[src/rtl/cpu_ctrl_pkg.sv]
// Shared definitions for the multicycle MIPS control unit: opcodes, ALUOp codes, mux selects,
// state encodings and the control word. MULTI_CYCLE_CONTROL_BNE_EN adds the bne opcode.
package cpu_ctrl_pkg;

  localparam int CTRL_STATE_W = 4;

  localparam logic [5:0] OP_RTYPE = 6'b000000;
  localparam logic [5:0] OP_LW    = 6'b100011;
  localparam logic [5:0] OP_SW    = 6'b101011;
  localparam logic [5:0] OP_BEQ   = 6'b000100;
  localparam logic [5:0] OP_BNE   = 6'b000101;
  localparam logic [5:0] OP_J     = 6'b000010;
  localparam logic [5:0] OP_ADDI  = 6'b001000;
  localparam logic [5:0] OP_ANDI  = 6'b001100;
  localparam logic [5:0] OP_ORI   = 6'b001101;
  localparam logic [5:0] OP_XORI  = 6'b001110;
  localparam logic [5:0] OP_SLTI  = 6'b001010;

  localparam logic [1:0] ALUOP_ADD   = 2'b00;
  localparam logic [1:0] ALUOP_SUB   = 2'b01;
  localparam logic [1:0] ALUOP_FUNCT = 2'b10;
  localparam logic [1:0] ALUOP_IMM   = 2'b11;

  localparam logic [1:0] SRCB_B      = 2'b00;
  localparam logic [1:0] SRCB_FOUR   = 2'b01;
  localparam logic [1:0] SRCB_IMM    = 2'b10;
  localparam logic [1:0] SRCB_IMMSH2 = 2'b11;

  localparam logic [1:0] PCSRC_ALU    = 2'b00;
  localparam logic [1:0] PCSRC_ALUOUT = 2'b01;
  localparam logic [1:0] PCSRC_JUMP   = 2'b10;

  typedef enum logic [CTRL_STATE_W-1:0] {
    S_FETCH     = 4'd0,
    S_DECODE    = 4'd1,
    S_MEM_ADR   = 4'd2,
    S_MEM_RD    = 4'd3,
    S_MEM_WB    = 4'd4,
    S_MEM_WR    = 4'd5,
    S_R_EXE     = 4'd6,
    S_R_WB      = 4'd7,
    S_I_EXE     = 4'd8,
    S_I_WB      = 4'd9,
    S_BRANCH    = 4'd10,
    S_JUMP      = 4'd11,
    S_BRANCH_NE = 4'd12
  } state_t;

  typedef struct packed {
    logic       pc_write;
    logic       pc_write_cond;
    logic       pc_write_ne;
    logic       i_or_d;
    logic       mem_read;
    logic       mem_write;
    logic       ir_write;
    logic       mem_to_reg;
    logic       reg_dst;
    logic       reg_write;
    logic       alu_src_a;
    logic [1:0] alu_src_b;
    logic [1:0] alu_op;
    logic [1:0] pc_source;
    logic       illegal_op;
  } ctrl_word_t;

  // Successor of DECODE; S_FETCH doubles as the "unsupported opcode" answer.
  function automatic state_t decode_next(input logic [5:0] op);
    state_t nxt;
    case (op)
      OP_LW, OP_SW:                               nxt = S_MEM_ADR;
      OP_RTYPE:                                   nxt = S_R_EXE;
      OP_BEQ:                                     nxt = S_BRANCH;
      OP_J:                                       nxt = S_JUMP;
      OP_ADDI, OP_ANDI, OP_ORI, OP_XORI, OP_SLTI: nxt = S_I_EXE;
`ifdef MULTI_CYCLE_CONTROL_BNE_EN
      OP_BNE:                                     nxt = S_BRANCH_NE;
`else
      OP_BNE:                                     nxt = S_FETCH;
`endif
      default:                                    nxt = S_FETCH;
    endcase
    return nxt;
  endfunction

endpackage

[src/rtl/ctrl_output_decode.sv]
// Combinational state -> control word decode; FETCH side effects gated by mem_ready.
// The BRANCH_NE word exists only with MULTI_CYCLE_CONTROL_BNE_EN defined.
module ctrl_output_decode
  import cpu_ctrl_pkg::*;
(
  input  logic [CTRL_STATE_W-1:0] state,
  input  logic [5:0]              op,
  input  logic                    mem_ready,
  output ctrl_word_t              cw
);

  // Control word per state; anything not listed stays 0.
  always_comb begin
    cw = '0;
    case (state)
      S_FETCH: begin
        cw.mem_read  = 1'b1;
        cw.alu_src_b = SRCB_FOUR;
        cw.alu_op    = ALUOP_ADD;
        if (mem_ready) begin
          cw.ir_write = 1'b1;
          cw.pc_write = 1'b1;
        end else begin
          cw.ir_write = 1'b0;
          cw.pc_write = 1'b0;
        end
      end
      S_DECODE: begin
        cw.alu_src_b = SRCB_IMMSH2;
        cw.alu_op    = ALUOP_ADD;
        if (decode_next(op) == S_FETCH) begin
          cw.illegal_op = 1'b1;
        end else begin
          cw.illegal_op = 1'b0;
        end
      end
      S_MEM_ADR: begin
        cw.alu_src_a = 1'b1;
        cw.alu_src_b = SRCB_IMM;
        cw.alu_op    = ALUOP_ADD;
      end
      S_MEM_RD: begin
        cw.mem_read = 1'b1;
        cw.i_or_d   = 1'b1;
      end
      S_MEM_WB: begin
        cw.reg_write  = 1'b1;
        cw.mem_to_reg = 1'b1;
      end
      S_MEM_WR: begin
        cw.mem_write = 1'b1;
        cw.i_or_d    = 1'b1;
      end
      S_R_EXE: begin
        cw.alu_src_a = 1'b1;
        cw.alu_src_b = SRCB_B;
        cw.alu_op    = ALUOP_FUNCT;
      end
      S_R_WB: begin
        cw.reg_write = 1'b1;
        cw.reg_dst   = 1'b1;
      end
      S_I_EXE: begin
        cw.alu_src_a = 1'b1;
        cw.alu_src_b = SRCB_IMM;
        cw.alu_op    = ALUOP_IMM;
      end
      S_I_WB: begin
        cw.reg_write = 1'b1;
        cw.reg_dst   = 1'b0;
      end
      S_BRANCH: begin
        cw.alu_src_a     = 1'b1;
        cw.alu_op        = ALUOP_SUB;
        cw.pc_write_cond = 1'b1;
        cw.pc_source     = PCSRC_ALUOUT;
      end
`ifdef MULTI_CYCLE_CONTROL_BNE_EN
      S_BRANCH_NE: begin
        cw.alu_src_a   = 1'b1;
        cw.alu_op      = ALUOP_SUB;
        cw.pc_write_ne = 1'b1;
        cw.pc_source   = PCSRC_ALUOUT;
      end
`endif
      S_JUMP: begin
        cw.pc_write  = 1'b1;
        cw.pc_source = PCSRC_JUMP;
      end
      default: cw = '0;
    endcase
  end

endmodule

[src/rtl/multi_cycle_control.sv]
// Main control FSM of the multicycle MIPS datapath: state register, next-state logic, output decode.
// Optional bne support via MULTI_CYCLE_CONTROL_BNE_EN; pc_write_ne stays 0 without it.
module multi_cycle_control
  import cpu_ctrl_pkg::*;
#(
  parameter int STATE_W = 4
) (
  input  logic       clk,
  input  logic       rst_n,
  input  logic [5:0] op,
  input  logic       mem_ready,
  output logic       pc_write,
  output logic       pc_write_cond,
  output logic       pc_write_ne,
  output logic       i_or_d,
  output logic       mem_read,
  output logic       mem_write,
  output logic       ir_write,
  output logic       mem_to_reg,
  output logic       reg_dst,
  output logic       reg_write,
  output logic       alu_src_a,
  output logic [1:0] alu_src_b,
  output logic [1:0] alu_op,
  output logic [1:0] pc_source,
  output logic       illegal_op
);

  logic [STATE_W-1:0] state_r;
  logic [STATE_W-1:0] state_next_s;
  ctrl_word_t         cw_s;

  // State register; reset discards any partially executed instruction.
  always_ff @(posedge clk or negedge rst_n) begin
    if (!rst_n) begin
      state_r <= S_FETCH;
    end else begin
      state_r <= state_next_s;
    end
  end

  // Next-state logic; memory states hold until mem_ready.
  always_comb begin
    state_next_s = S_FETCH;
    case (state_r)
      S_FETCH: begin
        if (mem_ready) state_next_s = S_DECODE;
        else           state_next_s = S_FETCH;
      end
      S_DECODE:  state_next_s = decode_next(op);
      S_MEM_ADR: begin
        if (op == OP_LW) state_next_s = S_MEM_RD;
        else             state_next_s = S_MEM_WR;
      end
      S_MEM_RD: begin
        if (mem_ready) state_next_s = S_MEM_WB;
        else           state_next_s = S_MEM_RD;
      end
      S_MEM_WR: begin
        if (mem_ready) state_next_s = S_FETCH;
        else           state_next_s = S_MEM_WR;
      end
      S_R_EXE: state_next_s = S_R_WB;
      S_I_EXE: state_next_s = S_I_WB;
      default: state_next_s = S_FETCH;
    endcase
  end

  ctrl_output_decode u_decode (
    .state     (state_r),
    .op        (op),
    .mem_ready (mem_ready),
    .cw        (cw_s)
  );

  assign pc_write      = cw_s.pc_write;
  assign pc_write_cond = cw_s.pc_write_cond;
  assign pc_write_ne   = cw_s.pc_write_ne;
  assign i_or_d        = cw_s.i_or_d;
  assign mem_read      = cw_s.mem_read;
  assign mem_write     = cw_s.mem_write;
  assign ir_write      = cw_s.ir_write;
  assign mem_to_reg    = cw_s.mem_to_reg;
  assign reg_dst       = cw_s.reg_dst;
  assign reg_write     = cw_s.reg_write;
  assign alu_src_a     = cw_s.alu_src_a;
  assign alu_src_b     = cw_s.alu_src_b;
  assign alu_op        = cw_s.alu_op;
  assign pc_source     = cw_s.pc_source;
  assign illegal_op    = cw_s.illegal_op;

endmodule
[config.mk]
export PLATFORM = asap7
export DESIGN_NAME = multi_cycle_control
export DESIGN_NICKNAME = d
export VERILOG_FILES = /design/src/rtl/cpu_ctrl_pkg.sv /design/src/rtl/ctrl_output_decode.sv /design/src/rtl/multi_cycle_control.sv
export SDC_FILE = /design/constraint.sdc
export NUM_CORES = 1
export LEC_CHECK = 0
export ABC_AREA = 1
export BUFFER_PORTS_ARGS = -buffer_cell BUFx2_ASAP7_75t_R
export CAP_MARGIN = 10
export CORE_ASPECT_RATIO = 2
export CORE_MARGIN = 1
export CORE_UTILIZATION = 28
export CORNER = BC
export DETAILED_ROUTE_END_ITERATION = 16
export PLACE_DENSITY_LB_ADDON = 0.05
export REMOVE_ABC_BUFFERS = 1
export SETUP_SLACK_MARGIN = 15.0
export SYNTH_ARGS = -nofsm -noshare
export SYNTH_HDL_FRONTEND = slang
export SYNTH_SLANG_ARGS = --single-unit
[constraint.sdc]
# times in ps, capacitances in fF
create_clock -name clk -period 190 [get_ports clk]
set_clock_uncertainty 20 [all_clocks]
set_input_delay 28.5 -clock clk [delete_from_list [all_inputs] [get_ports clk]]
set_output_delay 28.5 -clock clk [all_outputs]
set_load 2 [all_outputs]
==> flow_metrics.env, run 1 <==
export IMPL_p_int_w=0.0001702
export IMPL_ys_warn_count=1
export IMPL_clkTransAtPathRegs_ps=7
export IMPL_critical_path_max_fanout=3
export IMPL_wl_per_cell_um=1.141
export IMPL_rsz0062_at_grt="true"
export IMPL_synth_cell_type_count=25
export IMPL_dieArea_um2=66.41
export IMPL_r2r_slack_ps=-4
export IMPL_synth_async_sr_flop_share=1.000
export IMPL_holdPathStages=4
export IMPL_grt_overflow=0
export IMPL_io_buffers=25
export IMPL_synth_top_area_share=0.1475
export IMPL_ys_seq_area_frac=0.1475
export IMPL_multi_input_area_um2=8.325
export IMPL_dp_worst_setup_slack_ps=-3.713
export IMPL_finalHoldViolCount=0
export IMPL_largest_reg_flops=4
export IMPL_ys_ff_latch=4
export IMPL_core_area_um2=35.25
export IMPL_grt_usage=0.04820
export IMPL_synth_avg_cell_area_um2=0.1181
export IMPL_synthTopCellsByArea="DFFASRHQNx1 (15%), NAND2x1 (10%), NAND2x2 (9.9%), NOR2x2 (9.9%), NAND3x1 (9.4%)"
export IMPL_dp_hpwl_um=224.7
export IMPL_r2r_start="state_r[0]"
export IMPL_startpoint="state_r[0]"
export IMPL_nFillCells=208
export IMPL_drive_gt1_frac=0.6623
export IMPL_cts_root_buf="BUFx2"
export IMPL_synth_area_leader_cell="DFFASRHQNx1"
export IMPL_crit_path_end_kind="output port"
export IMPL_sw_frac_of_total=0.4380
export IMPL_num_vias=876
export IMPL_ant_nets=0
export IMPL_p_leak_nw=14.50
export IMPL_drt_first_pass_iters=2
export IMPL_finalPower_w=0.0003028
export IMPL_layout_setup_ws_ps=-23.54
export IMPL_cp_arrival_ps=165
export IMPL_ff_latch_area_um2=1.516
export IMPL_syn_inst=87
export IMPL_fmax_mhz=4683
export IMPL_initial_core_util=0.2916
export IMPL_hold_slack_ps=11.33
export IMPL_worst_slew_pin_slew_ps=39.20
export IMPL_io_pins=27
export IMPL_outcome="finished, violations left"
export IMPL_synth_most_common_cell="NAND2x1"
export IMPL_drv_cap=0
export IMPL_fin_crit_sh=1.124
export IMPL_diodes=0
export IMPL_cts_sinks=4
export IMPL_cts_buffer_depth=2
export IMPL_critical_path_class="flop to output port"
export IMPL_hp_class="input pin to flop"
export IMPL_numCtsBuffers=3
export IMPL_fin_setup_tns_ps=-223.1
export IMPL_ff2ff_path_depth=8
export IMPL_netSwitchingPower_w=0.0001326
export IMPL_fp_row_count=31
export IMPL_relSlewSlack=0.8775
export IMPL_pwr_share_comb=0.769
export IMPL_p_clk_frac=0.110
export IMPL_setup_viol=17
export IMPL_largestRegisters="state_r (4)"
export IMPL_layout_min_cycle_time_ps=213.5
export IMPL_min_to="state_r[3]"
export IMPL_viasPerCell=4.113
export IMPL_violations="setup timing"
export IMPL_p_per_area_nw_per_um2=16120
export IMPL_synth_area_um2=10.28
export IMPL_grt_pass1_wl_um=408
export IMPL_globalplace_congestion=0.5041
export IMPL_drt_iter0_markers=5
export IMPL_nets=162
export IMPL_htree_levels=1
export IMPL_die_y_um=10.57
export IMPL_seq_power_share=0.121
export IMPL_startpoint_type="flop"
export IMPL_clk_latency_ps=25
export IMPL_synth_ff_type="DFFASRHQNx1"
export IMPL_die_w_um=6.284
export IMPL_grt_pass1_vias=935
export IMPL_reg2reg_to="state_r[0]"
export IMPL_layoutNonFillerInstCount=213
export IMPL_cts_tree="done"
export IMPL_placed_cells_incl_taps=191
export IMPL_peakVddDrop_v=0.003738
export IMPL_cp_required_ps=142
export IMPL_wirelength_um=243
export IMPL_synth_common_cells="NAND2x1 (12), NOR2x1 (8), NAND2x2 (7), NOR2x2 (7)"
export IMPL_report_final_slew_viol_count=0
export IMPL_syn2layout_area_growth_pct=82.69
export IMPL_drc=0
export IMPL_top_register="state_r"
export IMPL_hold_start="op[0]"
export IMPL_grt_max_degree=6
cell usage in the layout, fill, tap and decap left out:
cell / count
AND3x1: 2
DFFASRHQNx1: 4
BUFx6f: 15
OR3x1: 1
AO21x2: 1
INVx4: 3
NAND2x2: 9
OR2x2: 1
INVx2: 4
AOI21x1: 4
BUFx2: 15
INVx1: 4
NAND3x1: 6
INVx3: 1
AND2x2: 1
NOR2x1: 6
NAND2x1: 10
NAND3x2: 1
AND3x4: 1
OAI21x1: 5
NOR2x2: 9
NOR3x1: 1
BUFx3: 33
OA21x2: 1
AND2x4: 5
AO21x1: 3
TIELOx1: 1
TIEHIx1: 4
how the worst max path moves through the flow:
stage                   endpoint  slack (ps)  cells past startpoint
floorplan           alu_src_b[1]          -4                      5
global placement    alu_src_b[1]          -3                      6
detailed placement  alu_src_b[1]          -4                      6
CTS                    reg_write         -24                      6
global route           reg_write         -29                      6
finish                 reg_write         -24                      6
power groups by stage:
| stage | Sequential (W) | Combinational [W] | Clock, W |
|---|---|---|---|
| 2_1_floorplan | 0.0000416 | 0.000115 | 0 |
| 3_3_place_gp | 0.0000368 | 0.000184 | 0 |
| 3_5_place_dp | 0.0000370 | 0.000184 | 0 |
| 4_1_cts | 0.0000367 | 0.000210 | 0.0000333 |
| 5_1_grt | 0.0000372 | 0.000242 | 0.0000353 |
| 6_report | 0.0000367 | 0.000233 | 0.0000334 |
cell type report:
| class | count | area share |
|---|---|---|
| Clock buffer | 3 | 0.01165 |
| Inverter | 12 | 0.03960 |
| Multi-Input combinational cell | 67 | 0.4433 |
| Sequential cell | 4 | 0.08075 |
| Tap cell | 62 | 0.09627 |
| Tie cell | 5 | 0.01165 |
| Timing Repair Buffer | 60 | 0.3168 |
per-stage QoR:
stage / area [um^2] / utilization
4_1_cts: 16.96 / 0.4810
6_report: 18.78 / 0.5327
5_1_grt: 18.78 / 0.5327
3_3_place_gp: 15.41 / 0.4371
2_1_floorplan: 10.26 / -
3_5_place_dp: 15.41 / 0.4371
layer usage:
metal | up-vias | track usage | wire length (um)
M1 | 393 | - | -
M2 | 446 | 0.06516 | 63
M3 | 27 | 0.1299 | 159
M4 | 10 | 0.01233 | 11
M5 | 0 | 0.01934 | 8
M6 | 0 | 0 | 0
M7 | - | 0 | 0
timing repair:
action,in CTS,in global routing
hold buffers,2,1
setup endpoints to repair,20,20
resized for setup,24,26
hold endpoints to repair,4,2
setup buffers,6,10
pin swaps,10,9
kinds of logic (layout without fill, tap and decap cells):
kind of cell | count (synthesis) | in the layout | synth area share
AND/OR/NAND/NOR | 53 | 53 | 0.6170
AO/OA/AOI/OAI | 14 | 14 | 0.1475
buffers and inverters | 14 | 75 | 0.07943
flip-flops | 4 | 4 | 0.1475
other | 2 | 5 | 0.008511
critical path: stages, from the launching register on:
cell         delay, ps
DFFASRHQNx1         53
BUFx3               21
NOR2x2              10
INVx2                8
NOR2x1              11
OR3x1               21
BUFx3               14
(Power assumes the default switching activity.)
==> run 2, diff against run 1 <==
--- a/config.mk
+++ b/config.mk
@@ -12,6 +12,7 @@
 export CORE_MARGIN = 1
 export CORE_UTILIZATION = 28
 export CORNER = BC
+export CTS_BUF_LIST = BUFx2_ASAP7_75t_R BUFx4_ASAP7_75t_R BUFx8_ASAP7_75t_R
 export DETAILED_ROUTE_END_ITERATION = 16
 export PLACE_DENSITY_LB_ADDON = 0.05
 export REMOVE_ABC_BUFFERS = 1
==> constraint.sdc (replaced) <==
# times in ps, capacitances in fF
create_clock -name clk -period 225 [get_ports clk]
set_clock_uncertainty 20 [all_clocks]
set_input_delay 33.75 -clock clk [delete_from_list [all_inputs] [get_ports clk]]
set_output_delay 33.75 -clock clk [all_outputs]
set_load 2 [all_outputs]
==> run 2 against run 1 <==
Net effect: combinational power down 21%; non-clock buffer count down 14; largest cell class unchanged; via count down 5.1%; flip-flop and latch count unchanged; the run now ends clean; wire length down 2.1%; critical path type unchanged; first-iteration DRC count up 40%; global-route usage down 0.085 points.
==> flow_metrics.env, run 2 (synthesis gave the netlist of run 1 again) <==
export IMPL_cts_tree="done"
export IMPL_hp_class="input pin to async pin"
export IMPL_wirelength_um=238
export IMPL_grt_pass1_wl_um=402
export IMPL_dieArea_um2=66.41
export IMPL_drive_gt1_frac=0.5985
export IMPL_grt_usage=0.04735
export IMPL_cp_arrival_ps=162
export IMPL_cts_buffer_depth=2
export IMPL_globalplace_congestion=0.4980
export IMPL_cts_root_buf="BUFx2"
export IMPL_report_final_slew_viol_count=0
export IMPL_die_y_um=10.57
export IMPL_dp_hpwl_um=215
export IMPL_num_vias=831
export IMPL_io_buffers=25
export IMPL_syn2layout_area_growth_pct=62.98
export IMPL_numCtsBuffers=3
export IMPL_cp_required_ps=171
export IMPL_grt_pass1_vias=928
export IMPL_multi_input_area_um2=8.092
export IMPL_relSlewSlack=0.8911
export IMPL_fin_area_um2=16.75
export IMPL_p_per_area_nw_per_um2=14260
export IMPL_final_common_cell="BUFx2"
export IMPL_diodes=0
export IMPL_ant_nets=0
export IMPL_m4_wirelength_um=8
export IMPL_critical_path_class="flop to output port"
export IMPL_largestRegisters="state_r (4)"
export IMPL_viasPerCell=4.176
export IMPL_core_area_um2=35.25
export IMPL_wl_m2_um=66
export IMPL_ff_latch_area_um2=1.516
export IMPL_die_w_um=6.284
export IMPL_clk_latency_ps=25
export IMPL_initial_core_util=0.2916
export IMPL_io_pins=27
export IMPL_grt_max_degree=7
export IMPL_top_register="state_r"
export IMPL_fp_row_count=31
export IMPL_outcome="finished, final reports clean"
export IMPL_grt_overflow=0
export IMPL_wl_per_cell_um=1.196
export IMPL_drc=0
export IMPL_layout_min_cycle_time_ps=215.2
export IMPL_fin_crit_sh=0.9567
export IMPL_fin_setup_tns_ps=0
export IMPL_m3WireLength_um=151
export IMPL_finalHoldViolCount=0
export IMPL_startpoint_type="flop"
export IMPL_largest_reg_flops=4
export IMPL_place_area_um2=14.24
export IMPL_nFillCells=211
export IMPL_drt_iter0_markers=7
export IMPL_rsz0062_at_grt="true"
export IMPL_peakVddDrop_v=0.004172
export IMPL_crit_path_end_kind="output port"
export IMPL_worst_slew_pin_slew_ps=34.86
export IMPL_drt_first_pass_iters=2
export IMPL_clkTransAtPathRegs_ps=7
export IMPL_setup_viol=0
export IMPL_drv_cap=0
export IMPL_cts_sinks=4
export IMPL_htree_levels=1
export IMPL_critical_path_max_fanout=5
export IMPL_fmax_mhz=4646
export IMPL_p_leak_nw=11.46
export IMPL_nets=148
export IMPL_final_cell_mix="BUFx2 (24), BUFx3 (17), NAND2x1 (11), NAND2x2 (8), NOR2x2 (8)"
==> run 2: cell types whose count changed in the layout (fill, tap and decap cells not counted), moves of 2 or more <==
cell | before | now
BUFx6f | 15 | 7
AND2x4 | 5 | 3
INVx1 | 4 | 6
BUFx2 | 15 | 24
BUFx3 | 33 | 17
INVx4 | 3 | 1
AND2x2 | 1 | 3
==> run 2: worst paths after layout <==
check / end / start / cells past startpoint / slack (ps)
max: reg_write / state_r[2] / 7 / 10
min: state_r[3] / rst_n / 3 / 6
max reg2reg: state_r[0] / state_r[2] / 8 / 49
min reg2reg: state_r[2] / state_r[1] / 5 / 65
max in group asynchronous: state_r[2] / rst_n / 3 / 168
min in group clk: state_r[2] / op[3] / 3 / 12
==> run 2: report_power, final <==
group | switching, W | total (W) | internal [W]
Clock | 0.00000991 | 0.0000274 | 0.0000175
Combinational | 0.0000965 | 0.000184 | 0.0000880
Sequential | 0.00000213 | 0.0000270 | 0.0000249
Total | 0.000108 | 0.000239 | 0.000130
==> run 2: metrics by stage <==
step | hold WS [ps] | total power [W] | setup slack [ps] | util | instances
global route | 6.252 | 0.0002476 | 5.077 | 0.4752 | 199
floorplan | -3.154 | 0.0001323 | 25.52 | - | 88
global placement | 10.84 | 0.0001738 | 18.44 | 0.4041 | 179
detailed placement | 11.39 | 0.0001738 | 17.64 | 0.4041 | 179
finish | 5.807 | 0.0002389 | 9.751 | 0.4752 | 199
CTS | 5.591 | 0.0002317 | 9.979 | 0.4644 | 197
==> run 2: area by class of cell <==
| cell class | instances | share of cell area |
|---|---|---|
| well taps | 62 | 0.1079 |
| clock buffers | 3 | 0.01305 |
| multi-input cells | 67 | 0.4830 |
| inverters | 12 | 0.04439 |
| tie cells | 5 | 0.01305 |
| repair buffers | 46 | 0.2480 |
| flip-flops and latches | 4 | 0.09051 |
==> run 2: per-layer routing <==
layer  track usage  part of all wire  up-vias
M1               -                 -      365
M2         0.06851              0.28      423
M3          0.1271              0.63       31
M4        0.005549             0.034       12
M5         0.02121             0.050        0
M6               0                 0        0
M7               0                 0        -
==> run 2: critical path, cell delays in order, from the launching register on <==
cell and delay, ps:
DFFASRHQNx1 40, BUFx6f 18, INVx5 7, NOR2x2 11
BUFx6f 15, AND3x1 11, OR3x1 19, BUFx3 14
==> run 2: what timing repair did <==
| item | CTS | global route |
|---|---|---|
| setup buffers | 13 | 2 |
| hold buffers | 2 | 0 |
| gates resized for setup | 14 | 8 |
| endpoints found under the setup margin | 7 | 7 |
| hold endpoints to repair | 4 | 0 |
| pin swaps | 7 | 2 |
==> run 3, diff against run 2 <==
--- a/config.mk
+++ b/config.mk
@@ -6,7 +6,7 @@
 export NUM_CORES = 1
 export LEC_CHECK = 0
 export ABC_AREA = 1
-export BUFFER_PORTS_ARGS = -buffer_cell BUFx2_ASAP7_75t_R
+export BUFFER_PORTS_ARGS = -buffer_cell BUFx4_ASAP7_75t_R
 export CAP_MARGIN = 10
 export CORE_ASPECT_RATIO = 2
 export CORE_MARGIN = 1
@@ -14,9 +14,10 @@
 export CORNER = BC
 export CTS_BUF_LIST = BUFx2_ASAP7_75t_R BUFx4_ASAP7_75t_R BUFx8_ASAP7_75t_R
 export DETAILED_ROUTE_END_ITERATION = 16
-export PLACE_DENSITY_LB_ADDON = 0.05
+export PLACE_DENSITY = 0.55
 export REMOVE_ABC_BUFFERS = 1
 export SETUP_SLACK_MARGIN = 15.0
+export SKIP_CTS_REPAIR_TIMING = 1
 export SYNTH_ARGS = -nofsm -noshare
 export SYNTH_HDL_FRONTEND = slang
 export SYNTH_SLANG_ARGS = --single-unit
==> run 3 against run 2 <==
Net effect: wire length fell by 8.8%; the flow now finishes with violations (setup timing); critical endpoint is now alu_src_a; setup slack got worse by 12 ps; highest routed layer unchanged; die area did not move; cell area rose by 0.17%.
==> flow_metrics.env, run 3 (synthesis gave the netlist of run 1 again) <==
export IMPL_io_pins=27
export IMPL_worst_slew_pin_slew_ps=40.89
export IMPL_numCtsBuffers=3
export IMPL_cts_tree="done"
export IMPL_final_common_cell="BUFx4"
export IMPL_drt_iter0_markers=7
export IMPL_p_leak_nw=11.35
export IMPL_wirelength_um=217
export IMPL_cts_root_buf="BUFx2"
export IMPL_grt_pass1_wl_um=369
export IMPL_layoutNonFillerInstCount=195
export IMPL_wl_m2_um=58
export IMPL_layout_setup_ws_ps=-2.052
export IMPL_m4_wirelength_um=18
export IMPL_grt_pass1_vias=806
export IMPL_cp_arrival_ps=173
export IMPL_clkTransAtPathRegs_ps=7
export IMPL_critical_path_max_fanout=5
export IMPL_wl_per_cell_um=1.113
export IMPL_ff2ff_path_depth=7
export IMPL_reg2reg_to="state_r[0]"
export IMPL_top_register="state_r"
export IMPL_outcome="finished, violations left"
export IMPL_die_y_um=10.57
export IMPL_fin_area_um2=16.78
export IMPL_p_per_area_nw_per_um2=14140
export IMPL_globalplace_congestion=0.5021
export IMPL_r2r_slack_ps=44
export IMPL_core_area_um2=35.25
export IMPL_viasPerCell=3.995
export IMPL_drive_gt1_frac=0.5789
export IMPL_critical_path_class="flop to output port"
export IMPL_drt_first_pass_iters=2
export IMPL_ant_nets=0
export IMPL_syn2layout_area_growth_pct=63.26
export IMPL_grt_max_degree=7
export IMPL_largest_reg_flops=4
export IMPL_clk_latency_ps=25
export IMPL_final_cell_mix="BUFx4 (16), BUFx3 (13), NAND2x1 (12), NOR2x2 (8)"
export IMPL_crit_path_end_kind="output port"
export IMPL_place_area_um2=14.97
export IMPL_fin_util=0.4760
export IMPL_drv_cap=0
export IMPL_finalHoldViolCount=0
export IMPL_rsz0062_at_grt="true"
export IMPL_cp_required_ps=171
export IMPL_hp_class="input pin to async pin"
export IMPL_r2r_start="state_r[2]"
export IMPL_fp_row_count=31
export IMPL_diodes=0
export IMPL_fin_crit_sh=1.009
export IMPL_placed_cells_incl_taps=179
export IMPL_relSlewSlack=0.8722
export IMPL_cts_buffer_depth=2
export IMPL_htree_levels=1
export IMPL_fmax_mhz=4404
export IMPL_grt_usage=0.04348
export IMPL_layout_min_cycle_time_ps=227.1
export IMPL_dp_hpwl_um=204.8
export IMPL_largestRegisters="state_r (4)"
export IMPL_num_vias=779
export IMPL_nFillCells=192
export IMPL_dp_worst_setup_slack_ps=12.32
export IMPL_startpoint_type="flop"
export IMPL_report_final_slew_viol_count=0
export IMPL_drc=0
export IMPL_cts_sinks=4
export IMPL_die_w_um=6.284
export IMPL_peakVddDrop_v=0.003192
export IMPL_nets=144
export IMPL_dieArea_um2=66.41
export IMPL_setup_viol=2
export IMPL_initial_core_util=0.2916
export IMPL_violations="setup timing"
export IMPL_io_buffers=25
export IMPL_grt_overflow=0
export IMPL_m3WireLength_um=134
[run 3: cell count changes in the layout (fill, tap and decap cells not counted), sizes merged]
cell,change
BUF,-4
[run 3: layout make-up]
type	count	area, um^2	share of cell area
flip-flops and latches	4	1.516	0.09036
repair buffers	42	4.374	0.2606
multi-input cells	67	7.975	0.4752
tie cells	5	0.2187	0.01303
well taps	62	1.808	0.1077
clock buffers	3	0.2187	0.01303
inverters	12	0.6707	0.03997
[run 3: worst max-delay path by stage]
stage / from / to / slack (ps) / depth (start not counted)
global route: state_r[2] / alu_src_a / -7 / 6
detailed placement: state_r[0] / alu_src_b[1] / 12 / 6
finish: state_r[2] / alu_src_a / -2 / 6
global placement: state_r[0] / alu_src_b[1] / 14 / 6
floorplan: state_r[3] / alu_src_b[1] / 26 / 5
CTS: state_r[0] / alu_src_b[1] / -15 / 6
[run 3: power breakdown]
part / switching [W] / total (W) / internal (W)
Clock: 0.0000100 / 0.0000275 / 0.0000175
Sequential: 0.00000340 / 0.0000283 / 0.0000249
Combinational: 0.0000911 / 0.000182 / 0.0000905
Total: 0.000104 / 0.000237 / 0.000133
[run 3: critical path: stages (launching register included)]
cell and delay, ps:
DFFASRHQNx1 54, INVx2 18, NOR2x2 17, NAND2x2 18, NAND2x2 8, AO21x1 18, BUFx4f 14
[run 3: metal layers]
metal,share of wire,vias up,global-route usage
M7,0,-,0
M4,0.083,6,0.01541
M3,0.62,29,0.1100
M1,-,357,-
M6,0,0,0
M5,0.023,0,0.01435
M2,0.27,387,0.06623
[run 3: stage by stage]
step / power (W) / TNS (ps) / hold WS (ps)
after global routing: 0.0002468 / -16.53 / 11.07
after floorplan: 0.0001323 / 0 / -3.154
after global placement: 0.0001868 / 0 / 11.85
final: 0.0002373 / -3.766 / 11.01
after detailed placement: 0.0001869 / 0 / 11.90
after CTS: 0.0002147 / -42.65 / -14.76
